File: config.mk
export PLATFORM = ihp-sg13g2
export DESIGN_NAME = dsp_seq
export DESIGN_NICKNAME = d
export VERILOG_FILES = /design/src/rtl/dsp_pkg.sv /design/src/rtl/dsp_seq.sv
export SDC_FILE = /design/constraint.sdc
export NUM_CORES = 1
export LEC_CHECK = 0
export ABC_CLOCK_PERIOD_IN_PS = 6600
export BUFFER_PORTS_ARGS = -buffer_cell sg13g2_buf_2
export CAP_MARGIN = 20
export CORE_UTILIZATION = 51
export CTS_CLUSTER_DIAMETER = 40
export DETAILED_ROUTE_END_ITERATION = 10
export PLACE_DENSITY = 0.87
export SLEW_MARGIN = 20
export SYNTH_ARGS = -nofsm -noshare
export SYNTH_HDL_FRONTEND = slang
export SYNTH_SLANG_ARGS = --single-unit
File: constraint.sdc
create_clock -name clk -period 6.6 [get_ports clk]
set_input_delay 1.32 -clock clk [delete_from_list [all_inputs] [get_ports clk]]
set_output_delay 1.32 -clock clk [all_outputs]
set_load 0.05 [all_outputs]
File: src/rtl/dsp_pkg.sv
// Shared definitions for dsp_seq: operand modes, issue counts and sequencer states.
package dsp_pkg;

    typedef enum logic [1:0] {
        MODE_HH  = 2'd0,
        MODE_FH  = 2'd1,
        MODE_FF  = 2'd2,
        MODE_BAD = 2'd3
    } mode_e;

    typedef enum logic [1:0] {
        S_IDLE  = 2'd0,
        S_ISSUE = 2'd1,
        S_DRAIN = 2'd2,
        S_HOLD  = 2'd3
    } state_e;

    // Issue count minus one; the unsupported mode falls back to half x half.
    function automatic logic [1:0] issue_last(input logic [1:0] mode);
        case (mode)
            2'(MODE_FH): return 2'd1;
            2'(MODE_FF): return 2'd3;
            default:     return 2'd0;
        endcase
    endfunction

endpackage

File: src/rtl/dsp_seq.sv
// Request/response sequencer driving a multi-cycle DSP multiplier.
// Optional: define DSP_SEQ_OPCNT_EN to add a 16-bit response counter port op_count.
module dsp_seq
    import dsp_pkg::*;
#(
    parameter int N   = 16,
    parameter int M   = 16,
    parameter int LAT = 1
) (
    input  logic             clk,
    input  logic             reset,
    input  logic             req_valid,
    output logic             req_ready,
    input  logic [N-1:0]     req_a,
    input  logic [M-1:0]     req_b,
    input  logic [N+M-1:0]   req_c,
    input  logic [1:0]       req_mode,
    input  logic             req_mac,
    input  logic [1:0]       req_shift,
    output logic             dsp_start,
    output logic [N-1:0]     dsp_aa,
    output logic [M-1:0]     dsp_bb,
    output logic [N+M-1:0]   dsp_cc,
    output logic [1:0]       dsp_mode,
    output logic             dsp_mac,
    output logic             dsp_mac_start,
    output logic [1:0]       dsp_barrel_shifter,
    input  logic [N+M-1:0]   dsp_out,
`ifdef DSP_SEQ_OPCNT_EN
    output logic [15:0]      op_count,
`endif
    output logic             rsp_valid,
    input  logic             rsp_ready,
    output logic [N+M-1:0]   rsp_data,
    output logic             rsp_mode_err
);

    localparam logic [1:0] DRAIN_LAST = 2'((LAT > 0) ? LAT - 1 : 0);

    state_e     state, state_n;
    logic [1:0] cnt, cnt_n;
    logic       accept, capture, err_q;

    // req_ready is masked by reset so nothing is offered while reset is held.
    assign req_ready    = (state == S_IDLE) && !reset;
    assign accept       = req_valid && req_ready;
    assign rsp_valid    = (state == S_HOLD);
    assign rsp_mode_err = rsp_valid && err_q;

    always_comb begin
        state_n = state;
        cnt_n   = cnt;
        capture = 1'b0;
        case (state)
            S_IDLE: begin
                if (accept) begin
                    state_n = S_ISSUE;
                    cnt_n   = issue_last(req_mode);
                end
            end
            S_ISSUE: begin
                if (cnt != 2'd0) begin
                    cnt_n = cnt - 2'd1;
                end else if (LAT == 0) begin
                    capture = 1'b1;
                    state_n = S_HOLD;
                end else begin
                    state_n = S_DRAIN;
                    cnt_n   = DRAIN_LAST;
                end
            end
            S_DRAIN: begin
                if (cnt != 2'd0) begin
                    cnt_n = cnt - 2'd1;
                end else begin
                    capture = 1'b1;
                    state_n = S_HOLD;
                end
            end
            S_HOLD: begin
                if (rsp_ready) state_n = S_IDLE;
            end
            default: state_n = S_IDLE;
        endcase
    end

    always_ff @(posedge clk or posedge reset) begin
        if (reset) begin
            state <= S_IDLE;
            cnt   <= 2'd0;
        end else begin
            state <= state_n;
            cnt   <= cnt_n;
        end
    end

    // Operand registers stay loaded after the response; mac/shift state persists into IDLE.
    always_ff @(posedge clk or posedge reset) begin
        if (reset) begin
            dsp_start          <= 1'b0;
            dsp_mac_start      <= 1'b0;
            dsp_aa             <= '0;
            dsp_bb             <= '0;
            dsp_cc             <= '0;
            dsp_mode           <= 2'd0;
            dsp_mac            <= 1'b0;
            dsp_barrel_shifter <= 2'd0;
            err_q              <= 1'b0;
            rsp_data           <= '0;
        end else begin
            dsp_start     <= accept;
            dsp_mac_start <= accept && req_mac && !dsp_mac;
            if (accept) begin
                dsp_aa             <= req_a;
                dsp_bb             <= req_b;
                dsp_cc             <= req_c;
                dsp_mode           <= (req_mode == 2'(MODE_BAD)) ? 2'(MODE_HH) : req_mode;
                dsp_mac            <= req_mac;
                dsp_barrel_shifter <= req_shift;
                err_q              <= (req_mode == 2'(MODE_BAD));
            end
            if (capture) rsp_data <= dsp_out;
        end
    end

`ifdef DSP_SEQ_OPCNT_EN
    always_ff @(posedge clk or posedge reset) begin
        if (reset)                       op_count <= 16'd0;
        else if (rsp_valid && rsp_ready) op_count <= op_count + 16'd1;
    end
`endif

endmodule

File: ihp-sg13g2_excerpts/config.mk
# Excerpt of ihp-sg13g2/config.mk
# A value set with ?= is a default, which the design's own settings replace.
export DONT_USE_CELLS += \
sg13g2_lgcp_1 \
sg13g2_sighold \
sg13g2_slgcp_1 \
sg13g2_dfrbp_2
export CORE_MARGIN ?= 17.5
export PLACE_DENSITY ?= 0.65
export MIN_ROUTING_LAYER    ?= Metal2
export MAX_ROUTING_LAYER    ?= Metal5
File: ihp-sg13g2_excerpts/tech.lef
# Excerpt of ihp-sg13g2/lef/sg13g2_tech.lef
LAYER Metal2
  TYPE ROUTING ;
  DIRECTION VERTICAL ;
  PITCH 0.48 ;
  WIDTH 0.20 ;
END Metal2
LAYER Metal3
  TYPE ROUTING ;
  DIRECTION HORIZONTAL ;
  PITCH 0.42 ;
  WIDTH 0.20 ;
END Metal3
LAYER Metal4
  TYPE ROUTING ;
  DIRECTION VERTICAL ;
  PITCH 0.48 ;
  WIDTH 0.20 ;
END Metal4
LAYER Metal5
  TYPE ROUTING ;
  DIRECTION HORIZONTAL ;
  PITCH 0.42 ;
  WIDTH 0.20 ;
END Metal5
# Excerpt of ihp-sg13g2/lef/sg13g2_stdcell.lef
SITE CoreSite
  CLASS CORE ;
  SIZE 0.48 BY 3.78 ;
END CoreSite
File: ihp-sg13g2_excerpts/setRC.tcl
# Excerpt of ihp-sg13g2/setRC.tcl
# Resistance in kohm and capacitance in pF, per um of wire. Final timing uses extracted values instead.
set_layer_rc -layer Metal2 -resistance 2.53519E-03 -capacitance 1.69121E-04
set_layer_rc -layer Metal3 -resistance 1.54329E-03 -capacitance 1.82832E-04
set_layer_rc -layer Metal4 -resistance 6.31424E-04 -capacitance 1.66454E-04
set_layer_rc -layer Metal5 -resistance 6.84051E-04 -capacitance 8.57431E-05
set_wire_rc -signal -resistance 2.07259E-03 -capacitance 1.73072E-04
set_wire_rc -clock -resistance 2.48603E-03 -capacitance 1.44812E-04
File: ihp-sg13g2_excerpts/cells.lib
/* Excerpt of the cell library that the flow read, with its values unchanged. It holds, for a
   selection of cell families, the type with the most instances after synthesis of the first run.
   Some cells of the worst setup path after synthesis of the first run are included. Delay tables
   are given for some arcs of that path. The other tables are samples, cut to their first index
   points. Everything else is left out. */
/* ihp-sg13g2/lib/sg13g2_stdcell_typ_1p20V_25C.lib */
library (sg13g2_stdcell_typ_1p20V_25C) {
  delay_model : table_lookup;
  capacitive_load_unit (1,pf);
  leakage_power_unit : "1pW";
  time_unit : "1ns";
  voltage_unit : "1V";
  input_threshold_pct_fall : 50;
  input_threshold_pct_rise : 50;
  nom_temperature : 25;
  nom_voltage : 1.2;
  output_threshold_pct_fall : 50;
  output_threshold_pct_rise : 50;
  slew_lower_threshold_pct_fall : 20;
  slew_lower_threshold_pct_rise : 20;
  slew_upper_threshold_pct_fall : 80;
  slew_upper_threshold_pct_rise : 80;
  operating_conditions (sg13g2_stdcell_typ_1p20V_25C) {
    process : 1;
    temperature : 25;
    voltage : 1.2;
  }
  lu_table_template (TIMING_DELAY_7x7ds1) {
    variable_1 : input_net_transition;
    variable_2 : total_output_net_capacitance;
  }
  power_lut_template (passive_POWER_7x1ds1) {
    variable_1 : input_transition_time;
  }
  cell (sg13g2_a21oi_1) {
    area : 9.072;
    cell_leakage_power : 114.477;
    pin (Y) {
      direction : "output";
      function : "!((A1*A2)+B1)";
    }
    pin (A1) {
      direction : "input";
      capacitance : 0.00301392;
    }
    pin (A2) {
      direction : "input";
      capacitance : 0.00304949;
    }
    pin (B1) {
      direction : "input";
      capacitance : 0.00287829;
    }
  }
  cell (sg13g2_buf_4) {
    area : 14.5152;
    cell_leakage_power : 337.354;
    pin (X) {
      direction : "output";
      function : "A";
    }
    pin (A) {
      direction : "input";
      capacitance : 0.00370215;
    }
  }
  cell (sg13g2_dfrbpq_1) {
    area : 48.9888;
    cell_leakage_power : 510.516;
    pin (Q) {
      direction : "output";
      function : "IQ";
    }
    pin (CLK) {
      direction : "input";
      capacitance : 0.00276968;
      internal_power () {
        rise_power (passive_POWER_7x1ds1) {
          index_1 ("0.0186, 0.0966");
          values ( \
            "0.0110468, 0.0106605" \
          );
        }
      }
    }
    pin (D) {
      direction : "input";
      capacitance : 0.00141962;
    }
    pin (RESET_B) {
      direction : "input";
      capacitance : 0.00508666;
    }
    ff (IQ,IQN) {
      clear : "RESET_B'";
      clocked_on : "CLK";
      next_state : "D";
    }
  }
  cell (sg13g2_mux2_1) {
    area : 18.144;
    cell_leakage_power : 246.339;
    pin (X) {
      direction : "output";
      function : "(!S*A0)+(S*A1)";
    }
    pin (A0) {
      direction : "input";
      capacitance : 0.00278055;
    }
    pin (A1) {
      direction : "input";
      capacitance : 0.00288461;
    }
    pin (S) {
      direction : "input";
      capacitance : 0.00505031;
    }
  }
  cell (sg13g2_nand2_1) {
    area : 7.2576;
    cell_leakage_power : 81.2456;
    pin (Y) {
      direction : "output";
      function : "!(A*B)";
    }
    pin (A) {
      direction : "input";
      capacitance : 0.00288593;
    }
    pin (B) {
      direction : "input";
      capacitance : 0.00297812;
    }
  }
  cell (sg13g2_nor3_1) {
    area : 9.072;
    pin (Y) {
      direction : "output";
      function : "!(A+B+C)";
      timing () {
        related_pin : "C";
        timing_sense : negative_unate;
        timing_type : combinational;
        cell_rise (TIMING_DELAY_7x7ds1) {
          index_1 ("0.0186, 0.0966, 0.174, 0.3294, 0.6408, 1.263, 2.5074");
          index_2 ("0.001, 0.0234, 0.039, 0.0648, 0.108, 0.18, 0.3");
          values ( \
            "0.05497, 0.255903, 0.392517, 0.618077, 0.995398, 1.62475, 2.67217", \
            "0.079928, 0.28532, 0.42247, 0.648649, 1.02742, 1.6559, 2.70405", \
            "0.0963977, 0.315647, 0.452484, 0.678887, 1.0568, 1.68655, 2.73439", \
            "0.11943, 0.375461, 0.516709, 0.74326, 1.12112, 1.75048, 2.79877", \
            "0.152682, 0.473243, 0.633798, 0.873176, 1.25466, 1.88333, 2.93113", \
            "0.200094, 0.611651, 0.809913, 1.09075, 1.50509, 2.14683, 3.19143", \
            "0.268871, 0.802406, 1.05985, 1.41127, 1.91209, 2.6306, 3.7215" \
          );
        }
      }
    }
    pin (A) {
      direction : "input";
      capacitance : 0.00301098;
    }
    pin (B) {
      direction : "input";
      capacitance : 0.00302226;
    }
    pin (C) {
      direction : "input";
      capacitance : 0.00289876;
    }
  }
}
# Word-level counts from Yosys, hierarchy flattened
# Cells that the tools add are included.
# op_classes
add_sub_neg	1
multipliers	0
div	0
magnitude_cmp	0
eq_ne	11
n_shift	0
muxes	13
n_bitwise	0
reduce_logical	12
# ops
cell	count
2-bit two-way mux	8
2-bit == test, second input constant	4
2-bit inequality test, second input constant	4
2-bit case mux with 4 select lines	1
2-bit case mux with 3 select lines	1
1-bit logical AND	5
2-bit by 1-bit == test with 1-bit output, second input constant	2
2-bit case mux with 2 select lines	1
4-bit AND reduction	1
3-bit AND reduction	1
3-bit nonzero test	1
1-bit logical NOT	2
2-bit logical NOT	1
1-bit two-way mux	2
2-bit by 1-bit inequality test with 1-bit output, second input constant	1
2-bit nonzero test	1
2-bit by 1-bit subtractor with 2-bit output, second input constant	1
# word_totals
register_bits	108
latch_bits	0
ram_bits	0
romBits	0
input_bits	105
output_inout_bits	106
mem_count	0

# Logic depth before layout (Yosys ltp)
# Gate-level depths: netlist of the first run.
# logic_depth
word_depth	5
ltp_mapped	7

# Worst setup path after synthesis of the first run
# OpenSTA, ideal clock, no wires.
# synth_timing
kind	input port to output port
startpoint	input port reset
endpoint	output port req_ready
arrival_time_ns	1.801
required_time_ns	5.280
setup_slack_ns	3.479
cell_stages	1
path_cell_list	nor3_1
# synth_via
elab_chain_len	2
# synth_lines
element	line_no	source
start: declaration	dsp_seq.sv:11	input logic reset,
1-bit logical NOT (no line)	n/a	
1-bit logical AND	dsp_seq.sv:45	assign req_ready = (state == S_IDLE) && !reset;
end: declaration	dsp_seq.sv:13	output logic req_ready,
# No other way between the ends.

# Worst setup path after layout of the first run
# Same ends and word-level chain as after synthesis.

# The excerpt's cells in the synthesized netlist of the first run
# synth_cell_usage
cell_type	count	area_um2
dfrbpq_1	108	5290.8
mux2_1	99	1796.3
buf_4	8	116.1
nand2_1	7	50.8
a21oi_1	5	45.4
nor3_1	4	36.3
other types (14)	32	297.5
total	263	7633.1

# Cell delays on the worst setup path before layout of the first run
# OpenSTA, ideal clock, no wires.
# synth_launch
kind	input port to output port
input_arrival_ns	1.3200
# synth_arcs
cell_type	arc	edges	input_slew_ns	fanout	load_pF	cell_delay_ns	out_arrival_ns
nor3_1	C to Y	fall to rise	0.0000	1	0.0500	0.4815	1.8015
# synth_path_end
arrival_time_ns	1.8015
required_time_ns	5.2800
setup_slack_ns	3.4785

==> results of run 1 <==
[kinds of logic after synthesis]
logic type      after synthesis  share of synthesized area (%)
simple gates                 22                           2.47
buf+inv                      19                           2.59
xor+xnor                      1                          0.190
flops                       108                           69.3
mux                          99                           23.5
compound gates               14                           1.90
[per-layer routing]
layer   up-vias  part of all wire (%)  GRT usage [%]
Metal4        0                   1.4         0.0918
Metal3       33                    41           12.7
Metal2     1306                    58           23.5
Metal5        -                     0              0
Metal1     1504                     -              -
[where the power goes]
group / switching [mW] / internal [mW]
clock network: 0.148 / 0.185
logic: 0.718 / 0.396
registers: 0.108 / 1.32
total: 0.973 / 1.90
[worst max-delay path: cells and delay by family]
family,cells,cell delay [ns]
buf+inv,2,0.27
simple gates,1,0.13
[synthesized netlist by cell type (2+ instances only)]
library cell / instances / area, sq um
a21oi_1: 5 / 45.4
o21ai_1: 4 / 36.3
nand2_1: 7 / 50.8
dfrbpq_1: 108 / 5290
nor3_1: 4 / 36.3
buf_4: 8 / 116
buf_2: 6 / 54.4
and2_1: 2 / 18.1
a21o_1: 3 / 38.1
mux2_1: 99 / 1800
nand2b_1: 4 / 36.3
inv_1: 5 / 27.2
[worst min-delay path by stage]
stage | start | to | slack (ns) | cells after the start
6_report | dsp_mac$_DFFE_PP0P_ | dsp_mac_start$_DFF_PP0_ | 0.28 | 1
5_1_grt | dsp_mac$_DFFE_PP0P_ | dsp_mac_start$_DFF_PP0_ | 0.30 | 1
2_1_floorplan | err_q$_DFFE_PP0P_ | err_q$_DFFE_PP0P_ | 0.26 | 2
3_5_place_dp | dsp_mac$_DFFE_PP0P_ | dsp_mac_start$_DFF_PP0_ | 0.27 | 1
3_3_place_gp | dsp_mac$_DFFE_PP0P_ | dsp_mac_start$_DFF_PP0_ | 0.27 | 1
4_1_cts | dsp_mac$_DFFE_PP0P_ | dsp_mac_start$_DFF_PP0_ | 0.28 | 1
[metrics by stage]
| stage | util (%) | total power [mW] | hold slack, ns | instances | cell area, sq um |
|---|---|---|---|---|---|
| finish | 70.1 | 2.87 | 0.282 | 513 | 10000 |
| CTS | 70.1 | 2.89 | 0.282 | 513 | 10000 |
| detailed placement | 67.2 | 2.56 | 0.272 | 492 | 9610 |
| global route | 70.1 | 2.98 | 0.300 | 513 | 10000 |
| global placement | 67.2 | 2.53 | 0.272 | 492 | 9610 |
| floorplan | - | 2.22 | 0.261 | 263 | 7630 |
[layout make-up]
| type | count | area share, % |
|---|---|---|
| multi-input cells | 136 | 21.4 |
| clock inverters | 4 | 0.217 |
| repair buffers | 243 | 21.4 |
| clock buffers | 17 | 3.91 |
| flip-flops and latches | 108 | 52.8 |
| inverters | 5 | 0.272 |
[state kept, by name (all words and copies together) (netlist names), 2 cells and up]
register / flops
rsp_data: 32
cnt: 2
dsp_bb: 16
dsp_aa: 16
dsp_barrel_shifter: 2
dsp_mode: 2
state: 2
dsp_cc: 32
==> out/results.ini, run 1 <==
[outcome]
outcome=complete, but fails checks
violations=max-fanout violations

[synthesis]
ys_seq_elements=108
syn_inst=263
yosys_warnings=1
synth_nets=368
netlist_area_sq_mm=0.00763
ys_seq_area_share_pct=69.3
ys.flop_type=dfrbpq_1
avgSynthCellArea_sq_um=29.0
ys_types=20

[die]
rows=31
tap_cells=0
die_x_um=157
start_util_pct=53.4
die_h_um=157
ios=211
core_sq_mm=0.0143
die-area_sq_mm=0.0248

[cts]
cts.clk_slew.worst_paths_ns=0.04
insertion_delay_ns=0.33
ctsRootBufferMaster=buf_4
htreeDepth=4
cts_setup_buffers=0
post_cts_resized=0
cts.path.max_buffers=2
cts_tree=built
cts_sinks=108
cts_buffers=17
cts_hold_buf=0

[timing]
finClkSkew_ns=0.00472
fin_ws_ns=3.56
hold_viol=0
finalCriticalPeriod_ns=3.04
grt_setup_unrepaired=no
setup_tns_ns=0
drv_fanout=1
post-route-period-util_pct=46.0
clock.fmax_mhz=329
worst_pin_slew_ns=0.239
setup_viol=0
slew_violations=0
slew_headroom_pct=90.5

[power_and_ir_drop]
ir_worst_vdd_mv=2.76
leakage_nw=352
powerDensity_mw_per_mm2=287

[critical_path]
path_common_cell=buf_2
reg2reg_depth=7
path_cells=buf_2 > nor3_1 > buf_2
path_max_fanout=4
slowest_stage=buf_2
critPathKind=primary input to output port
endpoint_kind=output port
reg2reg_slack_ns=5.01
worst-endpoint-required_ns=5.28
regToRegEndpoint=dsp_bb[5]$_DFFE_PP0P_
critPathCapture=req_ready
critPathLaunchType=primary input
crit_arrival_ns=1.72
r2r-start=state[0]$_DFFE_PP0P_
critPathLaunch=reset
slowest_delay_ns=0.19

[routing]
via_count=2843
wl_um=16400
first_iter_violations=133
vias_per_cell=5.54
metal4_length_um=223
routedLengthmetal2_um=9500
drcViolationCount=0
wl_metal3_um=6680
drtPass1Iterations=4
antenna_left=0
wl_per_cell_um=32.0

[global_route]
grt_remaining_overflow=0
antenna_found_initial=0
grt_max_degree=17
grt_pass1_vias=3192
grt_pass1_wl_um=23900
grt_util_all_layers_pct=8.78

[final_layout]
fillers=595
syn2layout_area_growth_pct=31.3
diodes=0
multi_input_area_sq_mm=0.00214
layout_commonest_cell=buf_2
final_cell_mix=buf_2 (210), dfrbpq_1 (108), mux2_1 (99), buf_1 (33), buf_8 (16)
seq_area_sq_mm=0.00529
final_layout_size_suffix_gt1_share_pct=44.6
nets=616

[worst_hold_path]
hold_class=register to register

[placement]
port_buffers=210
dp_slack_ns=3.58
dp_hpwl_um=13700
place.gp.congestion=0.575

[job]
drv_cap=0

Power figures use the tool's default switching activity.
==> run 2: changes to the inputs <==
--- a/config.mk
+++ b/config.mk
@@ -5,13 +5,13 @@
 export SDC_FILE = /design/constraint.sdc
 export NUM_CORES = 1
 export LEC_CHECK = 0
-export ABC_CLOCK_PERIOD_IN_PS = 6600
+export ABC_CLOCK_PERIOD_IN_PS = 2650
 export BUFFER_PORTS_ARGS = -buffer_cell sg13g2_buf_2
 export CAP_MARGIN = 20
-export CORE_UTILIZATION = 51
+export CORE_UTILIZATION = 43
 export CTS_CLUSTER_DIAMETER = 40
 export DETAILED_ROUTE_END_ITERATION = 10
-export PLACE_DENSITY = 0.87
+export PLACE_DENSITY = 0.78
 export SLEW_MARGIN = 20
 export SYNTH_ARGS = -nofsm -noshare
 export SYNTH_HDL_FRONTEND = slang
==> constraint.sdc (replaced) <==
create_clock -name clk -period 2.65 [get_ports clk]
set_input_delay 0.53 -clock clk [delete_from_list [all_inputs] [get_ports clk]]
set_output_delay 0.53 -clock clk [all_outputs]
set_load 0.05 [all_outputs]
==> out/results.ini, run 2 (same netlist as run 1, synthesis figures left out) <==
[outcome]
outcome=complete, but fails checks
violations=max-fanout violations

[final_layout]
syn2layout_area_growth_pct=31.4
final_cell_mix=buf_2 (211), dfrbpq_1 (108), mux2_1 (99), buf_1 (33), buf_8 (16)
final_layout_size_suffix_gt1_share_pct=44.7
final_cell_count_no_fill=514
reg_top3=dsp_cc x32, rsp_data x32
layout_commonest_cell=buf_2
diodes=0
nets=617

[die]
ios=211
die_x_um=168
core_sq_mm=0.0171
die_h_um=168
die-area_sq_mm=0.0283
start_util_pct=44.7
tap_cells=0
rows=34

[cts]
cts.clk_slew.worst_paths_ns=0.04
cts_tree=built
cts_setup_buffers=0
cts.path.max_buffers=2
htreeDepth=4
cts_hold_buf=0
cts_sinks=108
insertion_delay_ns=0.33
cts_buffers=17
ctsRootBufferMaster=buf_4
post_cts_resized=0

[timing]
slew_violations=0
finClkSkew_ns=0.00298
finalCriticalPeriod_ns=1.65
clock.fmax_mhz=606
post-route-period-util_pct=62.2
setup_viol=0
drv_fanout=1
grt_setup_unrepaired=no
hold_viol=0
setup_tns_ns=0
slew_headroom_pct=90.6
worst_pin_slew_ns=0.235

[power_and_ir_drop]
powerDensity_mw_per_mm2=711
leakage_nw=521
ir_worst_vdd_mv=7.77
p_total_mw=7.13

[critical_path]
slowest_delay_ns=0.20
path_common_cell=and2_1
slowest_stage=dfrbpq_1
path_max_fanout=8
critPathKind=register to output port
critPathLaunchType=register
crit_arrival_ns=1.12
worst-endpoint-required_ns=2.12
endpoint_kind=output port
path_cells=buf_1 > and2_1 > and2_1 > buf_2

[routing]
dr.max_layer_used=Metal4
first_iter_violations=92
wl_um=16200
wl_metal3_um=7540
routedLengthmetal2_um=8580
drcViolationCount=0
vias_per_cell=5.45
drtPass1Iterations=4
wl_per_cell_um=31.5
via_count=2799
metal4_length_um=83
antenna_left=0

[worst_hold_path]
hold_class=register to register

[placement]
dp_cells=493
dp_hpwl_um=13500
place.gp.congestion=0.580
port_buffers=210

[global_route]
grt_util_all_layers_pct=7.73
grt_remaining_overflow=0
grt_max_degree=17
antenna_found_initial=0
grt_pass1_wl_um=24200
grt_pass1_vias=3257

[job]
drv_cap=0

## run 2: cell count changes in the layout (fill, tap and decap cells not counted), sizes merged
cell / delta
buf: +1
## run 2: per-layer routing
layer   GRT usage, %  vias up
Metal1             -     1509
Metal2          18.5     1281
Metal3          12.9        9
Metal4         0.161        0
Metal5             0        -
## run 2: path summary, 6_finish.rpt
kind,from,endpoint,slack [ns],depth (start not counted)
hold reg to reg,dsp_mac$_DFFE_PP0P_,dsp_mac_start$_DFF_PP0_,0.27,1
max in group asynchronous,reset,rsp_data[26]$_DFFE_PP0P_,1.40,5
hold / removal,dsp_mac$_DFFE_PP0P_,dsp_mac_start$_DFF_PP0_,0.27,1
setup / recovery,state[0]$_DFFE_PP0P_,rsp_mode_err,1.00,4
setup reg to reg,cnt[0]$_DFFE_PP0P_,rsp_data[21]$_DFFE_PP0P_,1.30,6
min in group asynchronous,reset,dsp_cc[4]$_DFFE_PP0P_,0.58,2
## run 2: per-stage QoR
stage | util, % | setup WS, ns | cell area [sq um] | hold slack (ns)
2_1_floorplan | - | 0.0569 | 7630 | 0.261
3_5_place_dp | 56.3 | 0.946 | 9620 | 0.276
6_report | 58.7 | 1.00 | 10000 | 0.273
4_1_cts | 58.7 | 0.984 | 10000 | 0.278
5_1_grt | 58.7 | 0.921 | 10000 | 0.304
3_3_place_gp | 56.3 | 0.998 | 9620 | 0.260
## run 2: power by group
group          internal [mW]  total, mW  switching (mW)
Clock                  0.459      0.825           0.366
Combinational          0.987       2.76            1.77
Sequential              3.28       3.55           0.267
Total                   4.73       7.13            2.40
## run 2: cell type report
type | instances | area, sq um
repair buffers | 244 | 2150
clock inverters | 4 | 21.8
multi-input cells | 136 | 2140
fillers | 845 | 7060
inverters | 5 | 27.2
clock buffers | 17 | 392
flip-flops and latches | 108 | 5290
## run 2: critical path, delay by kind of cell, from the launching register on
kind | cells | cell delay (ns)
buf+inv | 2 | 0.31
simple gates | 2 | 0.28
flops | 1 | 0.20
==> run 3: changes to the inputs <==
--- a/config.mk
+++ b/config.mk
@@ -5,13 +5,14 @@
 export SDC_FILE = /design/constraint.sdc
 export NUM_CORES = 1
 export LEC_CHECK = 0
-export ABC_CLOCK_PERIOD_IN_PS = 2650
+export ABC_AREA = 1
+export ABC_CLOCK_PERIOD_IN_PS = 1610
 export BUFFER_PORTS_ARGS = -buffer_cell sg13g2_buf_2
 export CAP_MARGIN = 20
-export CORE_UTILIZATION = 43
+export CORE_UTILIZATION = 48
 export CTS_CLUSTER_DIAMETER = 40
 export DETAILED_ROUTE_END_ITERATION = 10
-export PLACE_DENSITY = 0.78
+export PLACE_DENSITY = 0.82
 export SLEW_MARGIN = 20
 export SYNTH_ARGS = -nofsm -noshare
 export SYNTH_HDL_FRONTEND = slang
==> constraint.sdc (replaced) <==
create_clock -name clk -period 1.61 [get_ports clk]
set_input_delay 0.322 -clock clk [delete_from_list [all_inputs] [get_ports clk]]
set_output_delay 0.322 -clock clk [all_outputs]
set_load 0.05 [all_outputs]
==> out/results.ini, run 3 <==
[outcome]
outcome=complete, but fails checks
violations=max-fanout violations

[power_and_ir_drop]
pwr-share-seq_pct=50.0
intPower_mw=7.74
p_total_mw=11.8
ir_worst_vdd_mv=23.7
p_clk_share_pct=11.7
powerDensity_mw_per_mm2=1160
leakage_nw=433
p_switching_mw=4.02
combPwrFrac_pct=38.2
swShare_pct=34.2

[critical_path]
critPathKind=register to output port
path_cells=nand2_1 > inv_1 > buf_2
path_max_fanout=7
reg2reg_slack_ns=0.39
reg2reg_depth=6
regToRegEndpoint=rsp_data[30]$_DFFE_PP0P_
slowest_stage=dfrbpq_1
crit_buf_inv=2
critPathLaunchType=register
r2r-start=state[1]$_DFFE_PP0P_
worst-endpoint-required_ns=1.29
endpoint_kind=output port
crit_arrival_ns=0.97
crit_family=flip-flops
slowest_delay_ns=0.26

[die]
tap_cells=0
ios=211
rows=33
start_util_pct=49.1
core_sq_mm=0.0157
die_h_um=162
die_x_um=162
die-area_sq_mm=0.0262

[worst_hold_path]
hold_class=primary input to register
min_from=req_mac
min_delay_worst_endpoint=dsp_mac_start$_DFF_PP0_
hold_path_depth=3

[synthesis]
netlist_area_sq_mm=0.00774
avgSynthCellArea_sq_um=28.5
synth_commonest_cells=dfrbpq_1 (108), mux2_1 (100), nand2_1 (18)
synth.area.mux_share_pct=23.5
synthTopCellsByArea=dfrbpq_1 (68%), mux2_1 (23%), buf_4 (1.7%)
ys.flop_type=dfrbpq_1
syn_inst=271
yosys_warnings=1
ys_seq_elements=108
yosys.area.top_type=dfrbpq_1
synth_nets=376
synth_comb_area_leader=multiplexers
ys_types=17
synth-xor-area-share_pct=0.188
synth_most_common_cell=dfrbpq_1
yosys.area_share.simple_pct=3.87
synth_compound_area_share_pct=0.586
netlist.area_leader.share_pct=68.4
ys_seq_area_share_pct=68.4

[routing]
wl_metal3_um=7500
first_iter_violations=115
drtPass1Iterations=4
metal4_length_um=119
wl_per_cell_um=31.4
drcViolationCount=0
vias_per_cell=5.51
routedLengthmetal2_um=8920
wl_um=16500
antenna_left=0
via_count=2897

[final_layout]
multi_input_area_sq_mm=0.00217
seq_area_sq_mm=0.00529
syn2layout_area_growth_pct=30.6
layout_commonest_cell=buf_2
diodes=0
final_layout_size_suffix_gt1_share_pct=45.1
reg_top3=dsp_cc x32, rsp_data x32
final_cell_mix=buf_2 (215), dfrbpq_1 (108), mux2_1 (100), buf_1 (29), nand2_1 (18)
nets=629
fillers=741

[global_route]
grt_remaining_overflow=0
grt_pass1_wl_um=24400
antenna_found_initial=0
grt_util_all_layers_pct=8.39
grt_pass1_vias=3250
grt_max_degree=17

[timing]
slew_violations=0
setup_viol=0
grt_setup_unrepaired=no
slew_headroom_pct=90.5
worst_pin_slew_ns=0.238
finalCriticalPeriod_ns=1.30
drv_fanout=1
post-route-period-util_pct=80.5
hold_viol=0
clock.fmax_mhz=772
finClkSkew_ns=0.00328
setup_tns_ns=0

[cts]
cts.clk_slew.worst_paths_ns=0.04
htreeDepth=4
post_cts_resized=0
cts_buffers=17
cts_hold_buf=0
cts.path.max_buffers=2
cts_tree=built
cts_sinks=108
insertion_delay_ns=0.33
cts_setup_buffers=0
ctsRootBufferMaster=buf_4

[job]
drv_cap=0

[placement]
port_buffers=210
dp_hpwl_um=13700
place.gp.congestion=0.555

[run 3: layer usage]
metal	up-vias	GRT usage (%)	share of wire, %
Metal1	1526	-	-
Metal2	1342	20.6	54
Metal3	29	13.7	45
Metal4	0	0.0865	0.72
Metal5	-	0	0
[run 3: stage by stage]
step / util [%] / setup WS (ns) / cells / area, sq um / hold slack [ns]
after floorplan: - / 0.135 / 271 / 7740 / 0.280
after global placement: 61.6 / 0.390 / 505 / 9690 / 0.259
after detailed placement: 61.6 / 0.337 / 505 / 9690 / 0.271
after CTS: 64.2 / 0.294 / 526 / 10100 / 0.152
after global routing: 64.2 / 0.203 / 526 / 10100 / 0.126
final: 64.2 / 0.314 / 526 / 10100 / 0.159
[run 3: power groups by stage]
stage	logic [mW]	registers, mW	clock network [mW]
2_1_floorplan	1.15	7.90	0
3_3_place_gp	4.46	5.89	0
3_5_place_dp	4.52	5.92	0
4_1_cts	4.54	5.90	1.41
5_1_grt	4.71	5.99	1.51
6_report	4.50	5.88	1.38
[run 3: worst register-to-register path, stage delays in order (launching register included)]
cell	delay [ns]
dfrbpq_1	0.25
inv_1	0.05
nor2_1	0.08
nand2_2	0.18
buf_2	0.17
buf_1	0.19
mux2_1	0.18
[run 3: how the worst max path moves through the flow]
stage / end / cells after the start / start
floorplan: cnt[0]$_DFFE_PP0P_ / 1 / reset
global placement: dsp_cc[3]$_DFFE_PP0P_ / 6 / reset
detailed placement: dsp_aa[7]$_DFFE_PP0P_ / 6 / reset
CTS: rsp_valid / 3 / state[0]$_DFFE_PP0P_
global route: rsp_valid / 3 / state[0]$_DFFE_PP0P_
finish: rsp_valid / 3 / state[0]$_DFFE_PP0P_
[run 3: logic make-up after synthesis]
| group | count (synthesis) |
|---|---|
| xor+xnor | 1 |
| mux | 100 |
| compound gates | 5 |
| flops | 108 |
| simple gates | 37 |
| buf+inv | 20 |
[run 3: area by class of cell]
cell class,count,area share [%]
inverters,9,0.521
flip-flops and latches,108,52.4
clock buffers,17,3.88
repair buffers,245,21.5
clock inverters,4,0.215
multi-input cells,143,21.5
